===== config.mk =====
export PLATFORM = ihp-sg13g2
export DESIGN_NAME = hs_sync_tx
export DESIGN_NICKNAME = d
export VERILOG_FILES = /design/src/rtl/hs_sync_pkg.sv /design/src/rtl/hs_sync_tx_synchronizer.sv /design/src/rtl/hs_sync_tx.sv
export SDC_FILE = /design/constraint.sdc
export NUM_CORES = 1
export LEC_CHECK = 0
export ABC_CLOCK_PERIOD_IN_PS = 1500
export BUFFER_PORTS_ARGS = -buffer_cell sg13g2_buf_2
export CAP_MARGIN = 20
export CORE_MARGIN = 22
export CORE_UTILIZATION = 55
export DETAILED_ROUTE_END_ITERATION = 10
export PLACE_DENSITY = 0.8
export SKIP_LAST_GASP = 1
export SYNTH_ARGS = -nofsm -noshare
export SYNTH_HDL_FRONTEND = slang
export SYNTH_HIERARCHICAL = 1
export SYNTH_SLANG_ARGS = --single-unit

===== constraint.sdc =====
create_clock -name CLK -period 1.5 [get_ports CLK]
set_input_delay 0.3 -clock CLK [delete_from_list [all_inputs] [get_ports CLK]]
set_output_delay 0.3 -clock CLK [all_outputs]
set_load 0.005 [all_outputs]

===== src/rtl/hs_sync_pkg.sv =====
// ---------------------------------------------------------------------------
// hs_sync_pkg
//
// Purpose:
//     Types and constants for the four-phase clock-domain-crossing handshake.
//     The transmit side uses them today. The matching receive side will
//     import the same package so that both ends agree on state encoding and
//     counter width.
//
// Contents:
//     WaitCntWidth - width of the per-phase wait counter
//     waitCnt_t    - wait counter type
//     hsState_e    - 2-bit handshake FSM state encoding
// ---------------------------------------------------------------------------
package hs_sync_pkg;

    localparam int unsigned WaitCntWidth = 16;

    typedef logic [WaitCntWidth-1:0] waitCnt_t;

    // IDLE   : no transfer in flight; may accept a payload
    // REQ_HI : request raised, waiting for the synchronized ack to rise
    // REQ_LO : request dropped, waiting for the synchronized ack to fall
    // ERR    : an ack phase timed out; waiting for software to clear
    typedef enum logic [1:0] {
        IDLE   = 2'b00,
        REQ_HI = 2'b01,
        REQ_LO = 2'b10,
        ERR    = 2'b11
    } hsState_e;

endpackage : hs_sync_pkg


===== src/rtl/hs_sync_tx_synchronizer.sv =====
// ---------------------------------------------------------------------------
// Synchronizer
//
// Purpose:
//     A plain multi-flop synchronizer that brings a level signal into the
//     clk_i domain. Each bit is synchronized on its own, so it is only safe
//     for single-bit levels or for buses that are known to be stable.
//
// Parameters:
//     Width      - number of bits synchronized
//     NUM_Stages - flop chain depth (2 or more)
//
// Ports:
//     clk_i   in   destination-domain clock
//     rst_ni  in   asynchronous active-low reset; clears every stage
//     data_i  in   asynchronous input level(s)
//     data_o  out  synchronized level(s), taken from the last stage
// ---------------------------------------------------------------------------
module Synchronizer #(
    parameter int Width      = 1,
    parameter int NUM_Stages = 2
) (
    input  logic             clk_i,
    input  logic             rst_ni,
    input  logic [Width-1:0] data_i,
    output logic [Width-1:0] data_o
);

    logic [NUM_Stages-1:0][Width-1:0] stages_q;

    // Shift the asynchronous level through the chain. Stage 0 is the only
    // flop that can go metastable. Later stages give it time to resolve.
    always_ff @(posedge clk_i or negedge rst_ni) begin
        if (!rst_ni) begin
            stages_q <= '0;
        end else begin
            stages_q <= {stages_q[NUM_Stages-2:0], data_i};
        end
    end

    assign data_o = stages_q[NUM_Stages-1];

endmodule : Synchronizer


===== src/rtl/hs_sync_tx.sv =====
// ---------------------------------------------------------------------------
// hs_sync_tx
//
// Purpose:
//     Transmit side of a four-phase request/acknowledge clock-domain crossing.
//     A payload accepted from the local producer is registered onto Tx_data
//     and announced with Tx_req. The destination answers on Ack_async. Ack is
//     synchronized into this domain, and the request is retired once ack has
//     risen and fallen again. Each ack phase is guarded by a wait counter. A
//     phase that takes too long parks the block in an error state until it is
//     cleared.
//
// Parameters:
//     NUM_Stages - ack synchronizer depth (2..8)
//     Width      - payload width in bits
//     TIMEOUT    - maximum cycles to wait in either ack phase (1..65535)
//
// Ports:
//     CLK        in   source-domain clock
//     Reset      in   asynchronous active-low reset (taken pre-synchronized)
//     Src_data   in   payload from the local producer
//     Src_valid  in   producer has a payload
//     Src_ready  out  block can accept a payload this cycle
//     Tx_data    out  registered payload crossing the domain boundary
//     Tx_req     out  four-phase request level
//     Ack_async  in   four-phase acknowledge level, asynchronous to CLK
//     Done       out  one-cycle pulse when a handshake completes
//     Err        out  sticky timeout flag
//     Err_clr    in   clears Err and leaves the error state
// ---------------------------------------------------------------------------
module hs_sync_tx
    import hs_sync_pkg::*;
#(
    parameter int NUM_Stages = 2,
    parameter int Width      = 8,
    parameter int TIMEOUT    = 255
) (
    input  logic             CLK,
    input  logic             Reset,
    input  logic [Width-1:0] Src_data,
    input  logic             Src_valid,
    output logic             Src_ready,
    output logic [Width-1:0] Tx_data,
    output logic             Tx_req,
    input  logic             Ack_async,
    output logic             Done,
    output logic             Err,
    input  logic             Err_clr
);

    localparam waitCnt_t TimeoutCnt = waitCnt_t'(TIMEOUT);

    hsState_e   state_q,   state_d;
    waitCnt_t   waitCnt_q, waitCnt_d;
    logic [Width-1:0] txData_q, txData_d;
    logic       txReq_q,   txReq_d;
    logic       done_q,    done_d;
    logic       err_q,     err_d;
    logic       srcReady;
    logic       ackSync;
    logic       timedOut;

    // Ack_async goes straight into the synchronizer with no logic in front
    // of it, so the first flop sees a clean, glitch-free level.
    Synchronizer #(
        .Width      (1),
        .NUM_Stages (NUM_Stages)
    ) u_ackSync (
        .clk_i  (CLK),
        .rst_ni (Reset),
        .data_i (Ack_async),
        .data_o (ackSync)
    );

    assign timedOut = (waitCnt_q == TimeoutCnt);

    // Next-state and output decode. In the two wait states the ack check
    // comes before the timeout check. If ack arrives on the same cycle the
    // counter expires, the handshake still proceeds. A new payload is
    // offered only when the previous ack has fully returned low, so a stale
    // high ack can never be mistaken for the answer to the next request.
    always_comb begin
        state_d  = state_q;
        txData_d = txData_q;
        txReq_d  = txReq_q;
        done_d   = 1'b0;
        err_d    = err_q;
        srcReady = 1'b0;

        unique case (state_q)
            IDLE: begin
                srcReady = ~ackSync;
                if (Src_valid && srcReady) begin
                    txData_d = Src_data;
                    txReq_d  = 1'b1;
                    state_d  = REQ_HI;
                end
            end
            REQ_HI: begin
                if (ackSync) begin
                    txReq_d = 1'b0;
                    state_d = REQ_LO;
                end else if (timedOut) begin
                    txReq_d = 1'b0;
                    err_d   = 1'b1;
                    state_d = ERR;
                end
            end
            REQ_LO: begin
                if (!ackSync) begin
                    done_d  = 1'b1;
                    state_d = IDLE;
                end else if (timedOut) begin
                    txReq_d = 1'b0;
                    err_d   = 1'b1;
                    state_d = ERR;
                end
            end
            ERR: begin
                if (Err_clr) begin
                    err_d   = 1'b0;
                    state_d = IDLE;
                end
            end
            default: begin
                state_d = IDLE;
            end
        endcase
    end

    // The wait counter measures time spent in the current ack phase only.
    // It restarts on every state change and never runs past TIMEOUT, because
    // reaching TIMEOUT always forces a state change.
    always_comb begin
        waitCnt_d = waitCnt_q;
        if (state_d != state_q) begin
            waitCnt_d = '0;
        end else if ((state_q == REQ_HI) || (state_q == REQ_LO)) begin
            waitCnt_d = waitCnt_q + waitCnt_t'(1);
        end
    end

    // State register. Reset abandons any transfer in flight and produces no
    // Done pulse for it.
    always_ff @(posedge CLK or negedge Reset) begin
        if (!Reset) begin
            state_q   <= IDLE;
            waitCnt_q <= '0;
            txData_q  <= '0;
            txReq_q   <= 1'b0;
            done_q    <= 1'b0;
            err_q     <= 1'b0;
        end else begin
            state_q   <= state_d;
            waitCnt_q <= waitCnt_d;
            txData_q  <= txData_d;
            txReq_q   <= txReq_d;
            done_q    <= done_d;
            err_q     <= err_d;
        end
    end

    assign Src_ready = srcReady;
    assign Tx_data   = txData_q;
    assign Tx_req    = txReq_q;
    assign Done      = done_q;
    assign Err       = err_q;

endmodule : hs_sync_tx


==> flow_metrics.py, run 1 <==
metrics = {
    "setup_path": {
        "required_ns": 1.61,
        "startpoint_type": "flop",
        "regToRegEndpoint": "waitCnt_q[3]",
        "path_cells": "nand4_1, nor4_2, o21ai_1, nand4_1, buf_1, nor3_1",
        "worstSetupPathType": "reg2reg",
        "critical_path_arrival_ns": 1.44,
        "reg2regPathDepth": 6,
        "slowest_delay_ns": 0.29,
        "rr_startpoint": "waitCnt_q[1]",
        "worstSetupStartpoint": "waitCnt_q[1]",
        "path_common_cell": "nand4_1",
        "crit_slowest_cell": "nor4_2",
        "critPathMaxFanout": 8,
        "crit_path_end_kind": "flop",
        "rrSetupSlack_ns": 0.17,
    },
    "cells_and_area": {
        "fin_util": 0.662,
        "fin_area_um2": 2900,
        "nFillCells": 214,
        "nets": 184,
        "antenna-diode-count": 0,
        "layout-drive-gt1-share": 0.200,
        "syn2layout_area_growth_pct": 11.8,
    },
    "yosys": {
        "synth_area_leaders": "dfrbpq_1 59%, mux2_1 5.6%, nor2_1 5.6%",
        "synth_nets": 145,
        "ys_types": 24,
        "ys_top_cells_by_count": "31 x dfrbpq_1, 20 x nor2_1",
        "synth_warnings": 4,
        "syn_area_um2": 2590,
        "yosysTopAreaCell": "dfrbpq_1",
        "yosysMostFrequentCell": "dfrbpq_1",
        "ys_seq_elements": 31,
        "avgSynthCellArea_um2": 19.6,
        "synth_top_area_frac": 0.586,
        "synth_ff_type": "dfrbpq_1",
        "syn-instance-count": 132,
        "synth-seq-area-share": 0.586,
    },
    "sta": {
        "slew_viol_final": 0,
        "hold_ws_ns": 0.156,
        "rsz0062_at_grt": "no",
        "hold_violations": 0,
        "fin_crit_sh": 0.888,
        "min_period_ns": 1.33,
        "fanout_violations": 0,
        "setup_viol": 0,
        "slew_headroom": 0.871,
        "tightest_slew_ns": 0.323,
        "skew_ns": 0.00987,
        "max_freq_ghz": 0.750,
        "setup_tns_ns": 0,
    },
    "floorplan": {
        "initial_core_util": 0.592,
        "tap_cells": 0,
        "num_rows": 17,
        "core_area_um2": 4380,
        "die_x_um": 113,
        "die_height_um": 113,
        "dieArea_um2": 12700,
        "io_pins": 25,
    },
    "global_route": {
        "grt_overflow": 0,
        "first_global_vias": 1088,
        "grt_max_degree": 9,
        "grt_pass1_wl_um": 6450,
        "antenna_found_initial": 0,
        "grt_usage": 0.0483,
    },
    "route": {
        "avgViaCountPerCell": 5.97,
        "drc": 0,
        "routedWlPerCell_um": 22.9,
        "dr.pass1.iters": 4,
        "vias": 1015,
        "postRouteAntennaNets": 0,
        "postRouteWirelength_um": 3890,
        "drt_iter0_drc": 19,
    },
    "power_and_ir_drop": {
        "comb_power_share": 0.222,
        "pwr-share-clk": 0.130,
        "p_switching_w": 0.000500,
        "p_leak_nw": 107,
        "p_sw_frac": 0.222,
        "irDropWorstVdd_v": 0.0106,
        "pwr-share-seq": 0.648,
        "p_total_w": 0.00226,
        "internal_power_w": 0.00176,
        "power_density_nw_per_um2": 778,
    },
    "place": {
        "place_area_um2": 2810,
        "hpwlAfterDp_um": 3040,
        "gp_congestion": 0.505,
        "portBuffers": 24,
    },
    "hold_path": {
        "hold_start": "Ack_async",
        "hp-class": "in2reg",
        "min_delay_path_depth": 1,
        "min_to": "u_ackSync/stages_q[0]",
    },
    "cts": {
        "cts_buffer_depth": 2,
        "postCtsHoldBufs": 0,
        "cts.sinks": 31,
        "clock_latency_ns": 0.24,
        "ctsResizeCount": 0,
        "cts_tree": "done",
        "cts_root_buf": "buf_2",
        "htreeDepth": 3,
        "clkTransAtPathRegs_ns": 0.04,
        "cts_setup_buffers": 0,
        "cts_made_buffers": 9,
    },
    "run": {
        "maxCapViolCount": 0,
    },
    "run_status": {
        "status": "completed",
    },
}
-- cell type report --
| class | instances | area [µm²] | area share |
|---|---|---|---|
| sequential | 31 | 1520 | 0.524 |
| timing repair buffer | 32 | 276 | 0.0951 |
| multi-input combinational | 93 | 996 | 0.344 |
| clock buffer | 9 | 81.6 | 0.0282 |
| inverter | 4 | 21.8 | 0.00751 |
| clock inverter | 1 | 5.44 | 0.00188 |
-- power by group through the flow --
stage | Clock, W | Sequential (W) | Combinational (W)
6_report | 0.000294 | 0.00146 | 0.000501
4_1_cts | 0.000303 | 0.00146 | 0.000511
5_1_grt | 0.000340 | 0.00148 | 0.000565
3_5_place_dp | 0 | 0.00148 | 0.000504
2_1_floorplan | 0 | 0.00147 | 0.000353
3_3_place_gp | 0 | 0.00147 | 0.000499
-- through the flow --
| stage | worst slack [ns] | std cells |
|---|---|---|
| 5_1_grt | 0.0115 | 170 |
| 4_1_cts | 0.174 | 170 |
| 3_5_place_dp | 0.183 | 160 |
| 2_1_floorplan | 0.359 | 132 |
| 3_3_place_gp | 0.255 | 160 |
| 6_report | 0.167 | 170 |
-- routing by layer --
layer / track usage / vias up / wire length (µm)
Metal5: 0 / - / 0
Metal4: 0 / 0 / 77
Metal3: 0.0752 / 12 / 1880
Metal2: 0.125 / 456 / 1940
Metal1: - / 547 / -
-- kinds of logic after synthesis --
group / count (synthesis) / synth area share
muxes: 8 / 0.0560
AOI/OAI and AO/OA: 10 / 0.0364
DFF: 31 / 0.586
and+or+nand+nor: 60 / 0.208
xor gates and xnor gates: 15 / 0.0840
buffers and inverters: 8 / 0.0301
-- critical path, delay by kind of cell (launching register included) --
family / cells / cell delay, ns
AO/OA/AOI/OAI: 1 / 0.13
AND/OR/NAND/NOR: 4 / 0.69
flip-flops: 1 / 0.21
buffers and inverters: 1 / 0.17
-- sequential cells by signal (all words and copies together) (netlist names) --
register and flops:
waitCnt_q 16, Tx_data 8, state_q 2, Done 1, Err 1, Tx_req 1
u_ackSync/data_o 1, u_ackSync/stages_q 1
-- cells in the final DEF, fill, tap and decap left out, types with 5 or more instances in the layout --
| cell type | n |
|---|---|
| nor2_1 | 20 |
| o21ai_1 | 5 |
| buf_1 | 8 |
| nand2_1 | 8 |
| xor2_1 | 7 |
| dfrbpq_1 | 31 |
| mux2_1 | 8 |
| inv_1 | 5 |
| xnor2_1 | 8 |
| nand3_1 | 8 |
| buf_2 | 33 |
-- worst max-delay path by stage --
stage	endpoint	slack, ns	depth (start not counted)
after floorplan	waitCnt_q[8]	0.36	7
after global placement	waitCnt_q[3]	0.26	6
after detailed placement	waitCnt_q[3]	0.18	6
after CTS	waitCnt_q[3]	0.17	6
after global routing	waitCnt_q[3]	0.01	6
final	waitCnt_q[3]	0.17	6
Power figures use the tool's default switching activity.
==> run 2: changes to the inputs <==
--- a/config.mk
+++ b/config.mk
@@ -5,15 +5,14 @@
 export SDC_FILE = /design/constraint.sdc
 export NUM_CORES = 1
 export LEC_CHECK = 0
-export ABC_CLOCK_PERIOD_IN_PS = 1500
+export ABC_CLOCK_PERIOD_IN_PS = 1400
 export BUFFER_PORTS_ARGS = -buffer_cell sg13g2_buf_2
-export CAP_MARGIN = 20
+export CAP_MARGIN = 5
 export CORE_MARGIN = 22
 export CORE_UTILIZATION = 55
 export DETAILED_ROUTE_END_ITERATION = 10
-export PLACE_DENSITY = 0.8
+export PLACE_DENSITY = 0.78
 export SKIP_LAST_GASP = 1
 export SYNTH_ARGS = -nofsm -noshare
 export SYNTH_HDL_FRONTEND = slang
-export SYNTH_HIERARCHICAL = 1
 export SYNTH_SLANG_ARGS = --single-unit
==> constraint.sdc (replaced) <==
create_clock -name CLK -period 1.4 [get_ports CLK]
set_input_delay 0.28 -clock CLK [delete_from_list [all_inputs] [get_ports CLK]]
set_output_delay 0.28 -clock CLK [all_outputs]
set_load 0.005 [all_outputs]
==> run 2 against run 1 <==
  * Critical path depth shrank 2
  * Maximum frequency grew 1.6%
  * Critical endpoint is now waitCnt_q[13]
  * Core utilization shrank 2.0 points
  * Highest routed layer unchanged
  * Cell area grew 19%
  * Via count grew 50%
==> flow_metrics.py, run 2 <==
metrics = {
    "power_and_ir_drop": {
        "internal_power_w": 0.00175,
        "p_leak_nw": 134,
        "irDropWorstVdd_v": 0.00218,
        "p_sw_frac": 0.193,
        "comb_power_share": 0.148,
        "pwr-share-clk": 0.200,
        "p_switching_w": 0.000419,
        "power_density_nw_per_um2": 627,
        "pwr-share-seq": 0.651,
    },
    "floorplan": {
        "die_height_um": 119,
        "initial_core_util": 0.577,
        "die_x_um": 119,
        "tap_cells": 0,
        "num_rows": 19,
        "io_pins": 25,
        "core_area_um2": 5380,
        "dieArea_um2": 14200,
    },
    "setup_path": {
        "required_ns": 1.47,
        "critical_path_arrival_ns": 1.38,
        "critPathMaxFanout": 8,
        "worstSetupPathType": "reg2reg",
        "startpoint_type": "flop",
        "crit_path_end_kind": "flop",
    },
    "place": {
        "hpwlAfterDp_um": 4650,
        "gp_congestion": 0.469,
        "place_area_um2": 3310,
        "portBuffers": 24,
    },
    "yosys": {
        "syn_area_um2": 3100,
        "ys_top_cells_by_count": "31 x dfrbpq_1, 20 x nand3_1, 18 x a221oi_1, 18 x inv_1, 14 x a21o_1",
        "ys_seq_elements": 31,
        "yosysMostFrequentCell": "dfrbpq_1",
        "synth_area_leaders": "dfrbpq_1 49%, a221oi_1 8.4%, nand3_1 5.8%",
        "synth_ff_type": "dfrbpq_1",
        "synth_top_area_frac": 0.489,
        "avgSynthCellArea_um2": 17.4,
        "yosysTopAreaCell": "dfrbpq_1",
        "synth_warnings": 1,
        "synth_nets": 191,
        "synth-seq-area-share": 0.489,
        "ys_types": 29,
        "syn-instance-count": 178,
    },
    "hold_path": {
        "hp-class": "in2reg",
    },
    "route": {
        "postRouteWirelength_um": 5910,
        "dr_wl_metal3_um": 2210,
        "drc": 0,
        "wl_metal2_um": 3360,
        "avgViaCountPerCell": 6.90,
        "postRouteAntennaNets": 0,
        "drt_iter0_drc": 109,
        "routedWlPerCell_um": 26.7,
        "dr.pass1.iters": 4,
        "vias": 1526,
        "wl_metal4_um": 341,
    },
    "cts": {
        "cts.sinks": 31,
        "cts_buffer_depth": 2,
        "clkTransAtPathRegs_ns": 0.04,
        "clock_latency_ns": 0.21,
        "cts_tree": "done",
        "cts_root_buf": "buf_4",
        "cts_made_buffers": 9,
        "cts_setup_buffers": 0,
        "htreeDepth": 3,
    },
    "cells_and_area": {
        "fin_util": 0.642,
        "largest-register": "waitCnt_q",
        "antenna-diode-count": 0,
        "layout-drive-gt1-share": 0.190,
        "nets": 235,
        "register_area_um2": 1520,
        "nFillCells": 285,
        "fin_area_um2": 3450,
        "largest_register_ffs": 16,
        "multi_input_area_um2": 1330,
        "final_common_cell": "dfrbpq_1",
        "syn2layout_area_growth_pct": 11.3,
        "final_cell_mix": "31 x dfrbpq_1, 28 x buf_2, 20 x nand3_1, 19 x inv_1, 18 x a221oi_1",
    },
    "global_route": {
        "antenna_found_initial": 0,
        "grt_pass1_wl_um": 9480,
        "grt_overflow": 0,
        "grt_max_degree": 9,
        "first_global_vias": 1520,
        "grt_usage": 0.0601,
    },
    "sta": {
        "rsz0062_at_grt": "no",
        "slew_headroom": 0.879,
        "setup_viol": 0,
        "hold_ws_ns": 0.159,
        "min_period_ns": 1.31,
        "tightest_slew_ns": 0.303,
        "fin_crit_sh": 0.937,
        "skew_ns": 0.00327,
        "hold_violations": 0,
        "fanout_violations": 0,
        "slew_viol_final": 0,
        "max_freq_ghz": 0.762,
        "setup_tns_ns": 0,
    },
    "run": {
        "maxCapViolCount": 0,
    },
    "run_status": {
        "status": "completed",
    },
}
## run 2: cell count changes after synthesis, sizes merged, moves of 5 or more
| cell | previous run | this run |
|---|---|---|
| a21o | 1 | 14 |
| a221oi | 0 | 18 |
| buf | 4 | 11 |
| inv | 4 | 18 |
| nand3 | 8 | 20 |
| nor2 | 20 | 7 |
| nor4 | 2 | 7 |
| xnor2 | 8 | 0 |
| xor2 | 7 | 0 |
## run 2: what timing repair did
action	CTS	global route
endpoints found under the setup margin	0	1
hold buffers	0	0
resized for setup	0	1
## run 2: area by class of cell
type / count / share of cell area
Clock buffer: 9 / 0.0378
Clock inverter: 1 / 0.00158
Inverter: 18 / 0.0284
Multi-Input combinational cell: 118 / 0.385
Sequential cell: 31 / 0.440
Timing Repair Buffer: 44 / 0.107
## run 2: final timing paths
kind,start,endpoint,slack [ns],depth (start not counted)
setup / recovery,waitCnt_q[2],waitCnt_q[13],0.09,4
hold / removal,Ack_async,u_ackSync.stages_q[0],0.16,1
setup reg to reg,waitCnt_q[2],waitCnt_q[13],0.09,4
hold reg to reg,u_ackSync.stages_q[0],u_ackSync.data_o,0.19,0
max in group asynchronous,Reset,waitCnt_q[13],0.81,2
min in group asynchronous,Reset,waitCnt_q[2],0.29,1
## run 2: power by group through the flow
stage | Combinational [W] | Clock, W | Sequential, W
2_1_floorplan | 0.000186 | 0 | 0.00141
3_3_place_gp | 0.000307 | 0 | 0.00141
3_5_place_dp | 0.000322 | 0 | 0.00142
4_1_cts | 0.000324 | 0.000449 | 0.00141
5_1_grt | 0.000350 | 0.000479 | 0.00142
6_report | 0.000321 | 0.000434 | 0.00141
## run 2: kinds of logic (layout without fill, tap and decap cells)
kind of cell           after synthesis  in the layout  synth area share
and+or+nand+nor                     67             67             0.208
AOI/OAI and AO/OA                   43             43             0.174
DFF                                 31             31             0.489
buffers and inverters               29             72            0.0819
muxes                                8              8            0.0468
## run 2: per-stage QoR
stage / total power [W] / cells / setup slack, ns
finish: 0.00216 / 221 / 0.0885
CTS: 0.00218 / 221 / 0.125
global route: 0.00225 / 221 / 0.0189
floorplan: 0.00159 / 178 / 0.330
detailed placement: 0.00174 / 211 / 0.0745
global placement: 0.00172 / 211 / 0.175
## run 2: critical path, stage by stage (launching register included)
cell      delay [ns]
dfrbpq_1        0.24
nand3_1         0.29
nor4_1          0.32
nand3_1         0.16
a221oi_1        0.16
## run 2: metal layers
layer   GRT usage  vias to the layer above  share of wire
Metal1          -                      766              -
Metal2      0.171                      688           0.57
Metal3     0.0815                       72           0.37
Metal4          0                        0          0.058
Metal5          0                        -              0
==> run 3: changes to the inputs <==
--- a/config.mk
+++ b/config.mk
@@ -5,13 +5,13 @@
 export SDC_FILE = /design/constraint.sdc
 export NUM_CORES = 1
 export LEC_CHECK = 0
-export ABC_CLOCK_PERIOD_IN_PS = 1400
+export ABC_CLOCK_PERIOD_IN_PS = 1150
 export BUFFER_PORTS_ARGS = -buffer_cell sg13g2_buf_2
 export CAP_MARGIN = 5
 export CORE_MARGIN = 22
-export CORE_UTILIZATION = 55
+export CORE_UTILIZATION = 52
 export DETAILED_ROUTE_END_ITERATION = 10
-export PLACE_DENSITY = 0.78
+export PLACE_DENSITY_LB_ADDON = 0.15
 export SKIP_LAST_GASP = 1
 export SYNTH_ARGS = -nofsm -noshare
 export SYNTH_HDL_FRONTEND = slang
==> constraint.sdc (replaced) <==
create_clock -name CLK -period 1.15 [get_ports CLK]
set_input_delay 0.23 -clock CLK [delete_from_list [all_inputs] [get_ports CLK]]
set_output_delay 0.23 -clock CLK [all_outputs]
set_load 0.005 [all_outputs]
==> run 3 against run 2 <==
  * Via count grew 4.0%
  * Sequential share of layout area down 2.0 points
  * Die area up 3.6%
  * Clock skew grew 0.0023 ns
  * Flip-flop and latch count unchanged
  * Hold slack worse by 0.065 ns
  * Power rose by 23%
  * Register-to-register slack lost 0.05 ns
  * Sequential power is 21% higher
==> flow_metrics.py, run 3 (synthesized netlist as in run 2, its figures left out) <==
metrics = {
    "run_status": {
        "status": "completed",
    },
    "place": {
        "gp_congestion": 0.464,
        "place_area_um2": 3420,
        "place_inst": 225,
        "hpwlAfterDp_um": 4390,
        "portBuffers": 24,
    },
    "route": {
        "drc": 0,
        "routedWlPerCell_um": 24.5,
        "wl_metal4_um": 305,
        "postRouteWirelength_um": 5790,
        "vias": 1587,
        "avgViaCountPerCell": 6.72,
        "dr.pass1.iters": 4,
        "dr.max_layer_used": "Metal5",
        "postRouteAntennaNets": 0,
        "wl_metal2_um": 3130,
        "dr_wl_metal3_um": 2340,
        "drt_iter0_drc": 156,
    },
    "cells_and_area": {
        "syn2layout_area_growth_pct": 16.6,
        "largest_register_ffs": 16,
        "layout-drive-gt1-share": 0.237,
        "final_cell_mix": "37 x buf_2, 31 x dfrbpq_1, 20 x nand3_1, 20 x buf_1, 19 x inv_1",
        "antenna-diode-count": 0,
        "final_common_cell": "buf_2",
        "fin_area_um2": 3620,
        "layout.cells.non_filler": 236,
        "largest-register": "waitCnt_q",
        "nets": 250,
    },
    "hold_path": {
        "hp-class": "in2reg",
    },
    "power_and_ir_drop": {
        "p_switching_w": 0.000516,
        "p_sw_frac": 0.194,
        "pwr-share-clk": 0.204,
        "p_leak_nw": 156,
        "pwr-share-seq": 0.638,
        "internal_power_w": 0.00215,
        "irDropWorstVdd_v": 0.00411,
        "comb_power_share": 0.158,
        "power_density_nw_per_um2": 736,
    },
    "setup_path": {
        "startpoint_type": "flop",
        "required_ns": 1.23,
        "path_buf_inv": 2,
        "worstSetupPathType": "reg2reg",
        "slowest_delay_ns": 0.20,
        "path_cells": "buf_1, nand4_1, buf_2, nor4_1, nand3_1, a221oi_1",
        "critical_path_arrival_ns": 1.19,
        "rrSetupSlack_ns": 0.04,
        "critPathMaxFanout": 3,
        "cp_top_family": "simple AND/OR/NAND/NOR gates",
        "crit_slowest_cell": "dfrbpq_1",
        "crit_path_end_kind": "flop",
    },
    "run": {
        "maxCapViolCount": 0,
    },
    "cts": {
        "clkTransAtPathRegs_ns": 0.04,
        "htreeDepth": 3,
        "cts_made_buffers": 9,
        "clock_latency_ns": 0.22,
        "postCtsHoldBufs": 0,
        "cts_tree": "done",
        "cts_root_buf": "buf_4",
        "cts_buffer_depth": 2,
        "cts.sinks": 31,
    },
    "sta": {
        "min_period_ns": 1.11,
        "hold_ws_ns": 0.0936,
        "tightest_slew_ns": 0.231,
        "slew_viol_final": 0,
        "rsz0062_at_grt": "yes",
        "fin_crit_sh": 0.964,
        "max_freq_ghz": 0.902,
        "hold_violations": 0,
        "setup_viol": 0,
        "skew_ns": 0.00558,
        "fanout_violations": 0,
        "slew_headroom": 0.908,
    },
    "global_route": {
        "grt_overflow": 0,
        "first_global_vias": 1553,
        "grt_pass1_wl_um": 9370,
        "grt_max_degree": 9,
        "grt_usage": 0.0580,
        "antenna_found_initial": 0,
    },
    "floorplan": {
        "core_area_um2": 5810,
        "initial_core_util": 0.534,
        "tap_cells": 0,
        "num_rows": 20,
        "die_x_um": 121,
        "io_pins": 25,
        "dieArea_um2": 14700,
        "die_height_um": 121,
    },
}
-- run 3: stage by stage --
step                power [W]  setup WS, ns  utilization   TNS [ns]
floorplan             0.00194        0.0804            -          0
global placement      0.00211     -0.000664        0.589  -0.000664
detailed placement    0.00213       -0.0671        0.589     -0.161
CTS                   0.00267        0.0108        0.613          0
global route          0.00278       -0.0211        0.623    -0.0624
finish                0.00266        0.0410        0.623          0
-- run 3: area by class of cell --
class,instances,area (µm²)
clock buffer,9,131
clock inverter,1,5.44
fill,298,2190
inverter,18,98.0
multi-input combinational,118,1360
sequential,31,1520
timing repair buffer,59,510
-- run 3: worst paths after layout --
kind / start / endpoint / cells past startpoint
setup / recovery: waitCnt_q[11] / waitCnt_q[15] / 6
hold / removal: Ack_async / u_ackSync.stages_q[0] / 1
setup reg to reg: waitCnt_q[11] / waitCnt_q[15] / 6
hold reg to reg: u_ackSync.stages_q[0] / u_ackSync.data_o / 0
max in group asynchronous: Reset / waitCnt_q[15] / 2
min in group asynchronous: Reset / waitCnt_q[3] / 1
-- run 3: layer usage --
layer   up-vias  global-route usage
Metal1      801                   -
Metal3       53              0.0823
Metal5        -                   0
Metal4        2                   0
Metal2      731               0.160
-- run 3: repair_timing --
action	in CTS	in global routing
endpoints found under the hold margin	0	0
pin swaps	0	3
gates resized for setup	1	13
setup buffers	0	1
setup endpoints to repair	1	17
-- run 3: power groups by stage --
| stage | registers [W] | logic [W] | clock network (W) |
|---|---|---|---|
| after detailed placement | 0.00172 | 0.000407 | 0 |
| after CTS | 0.00170 | 0.000411 | 0.000559 |
| after global routing | 0.00171 | 0.000462 | 0.000600 |
| after global placement | 0.00171 | 0.000402 | 0 |
| after floorplan | 0.00171 | 0.000226 | 0 |
| final | 0.00170 | 0.000421 | 0.000542 |
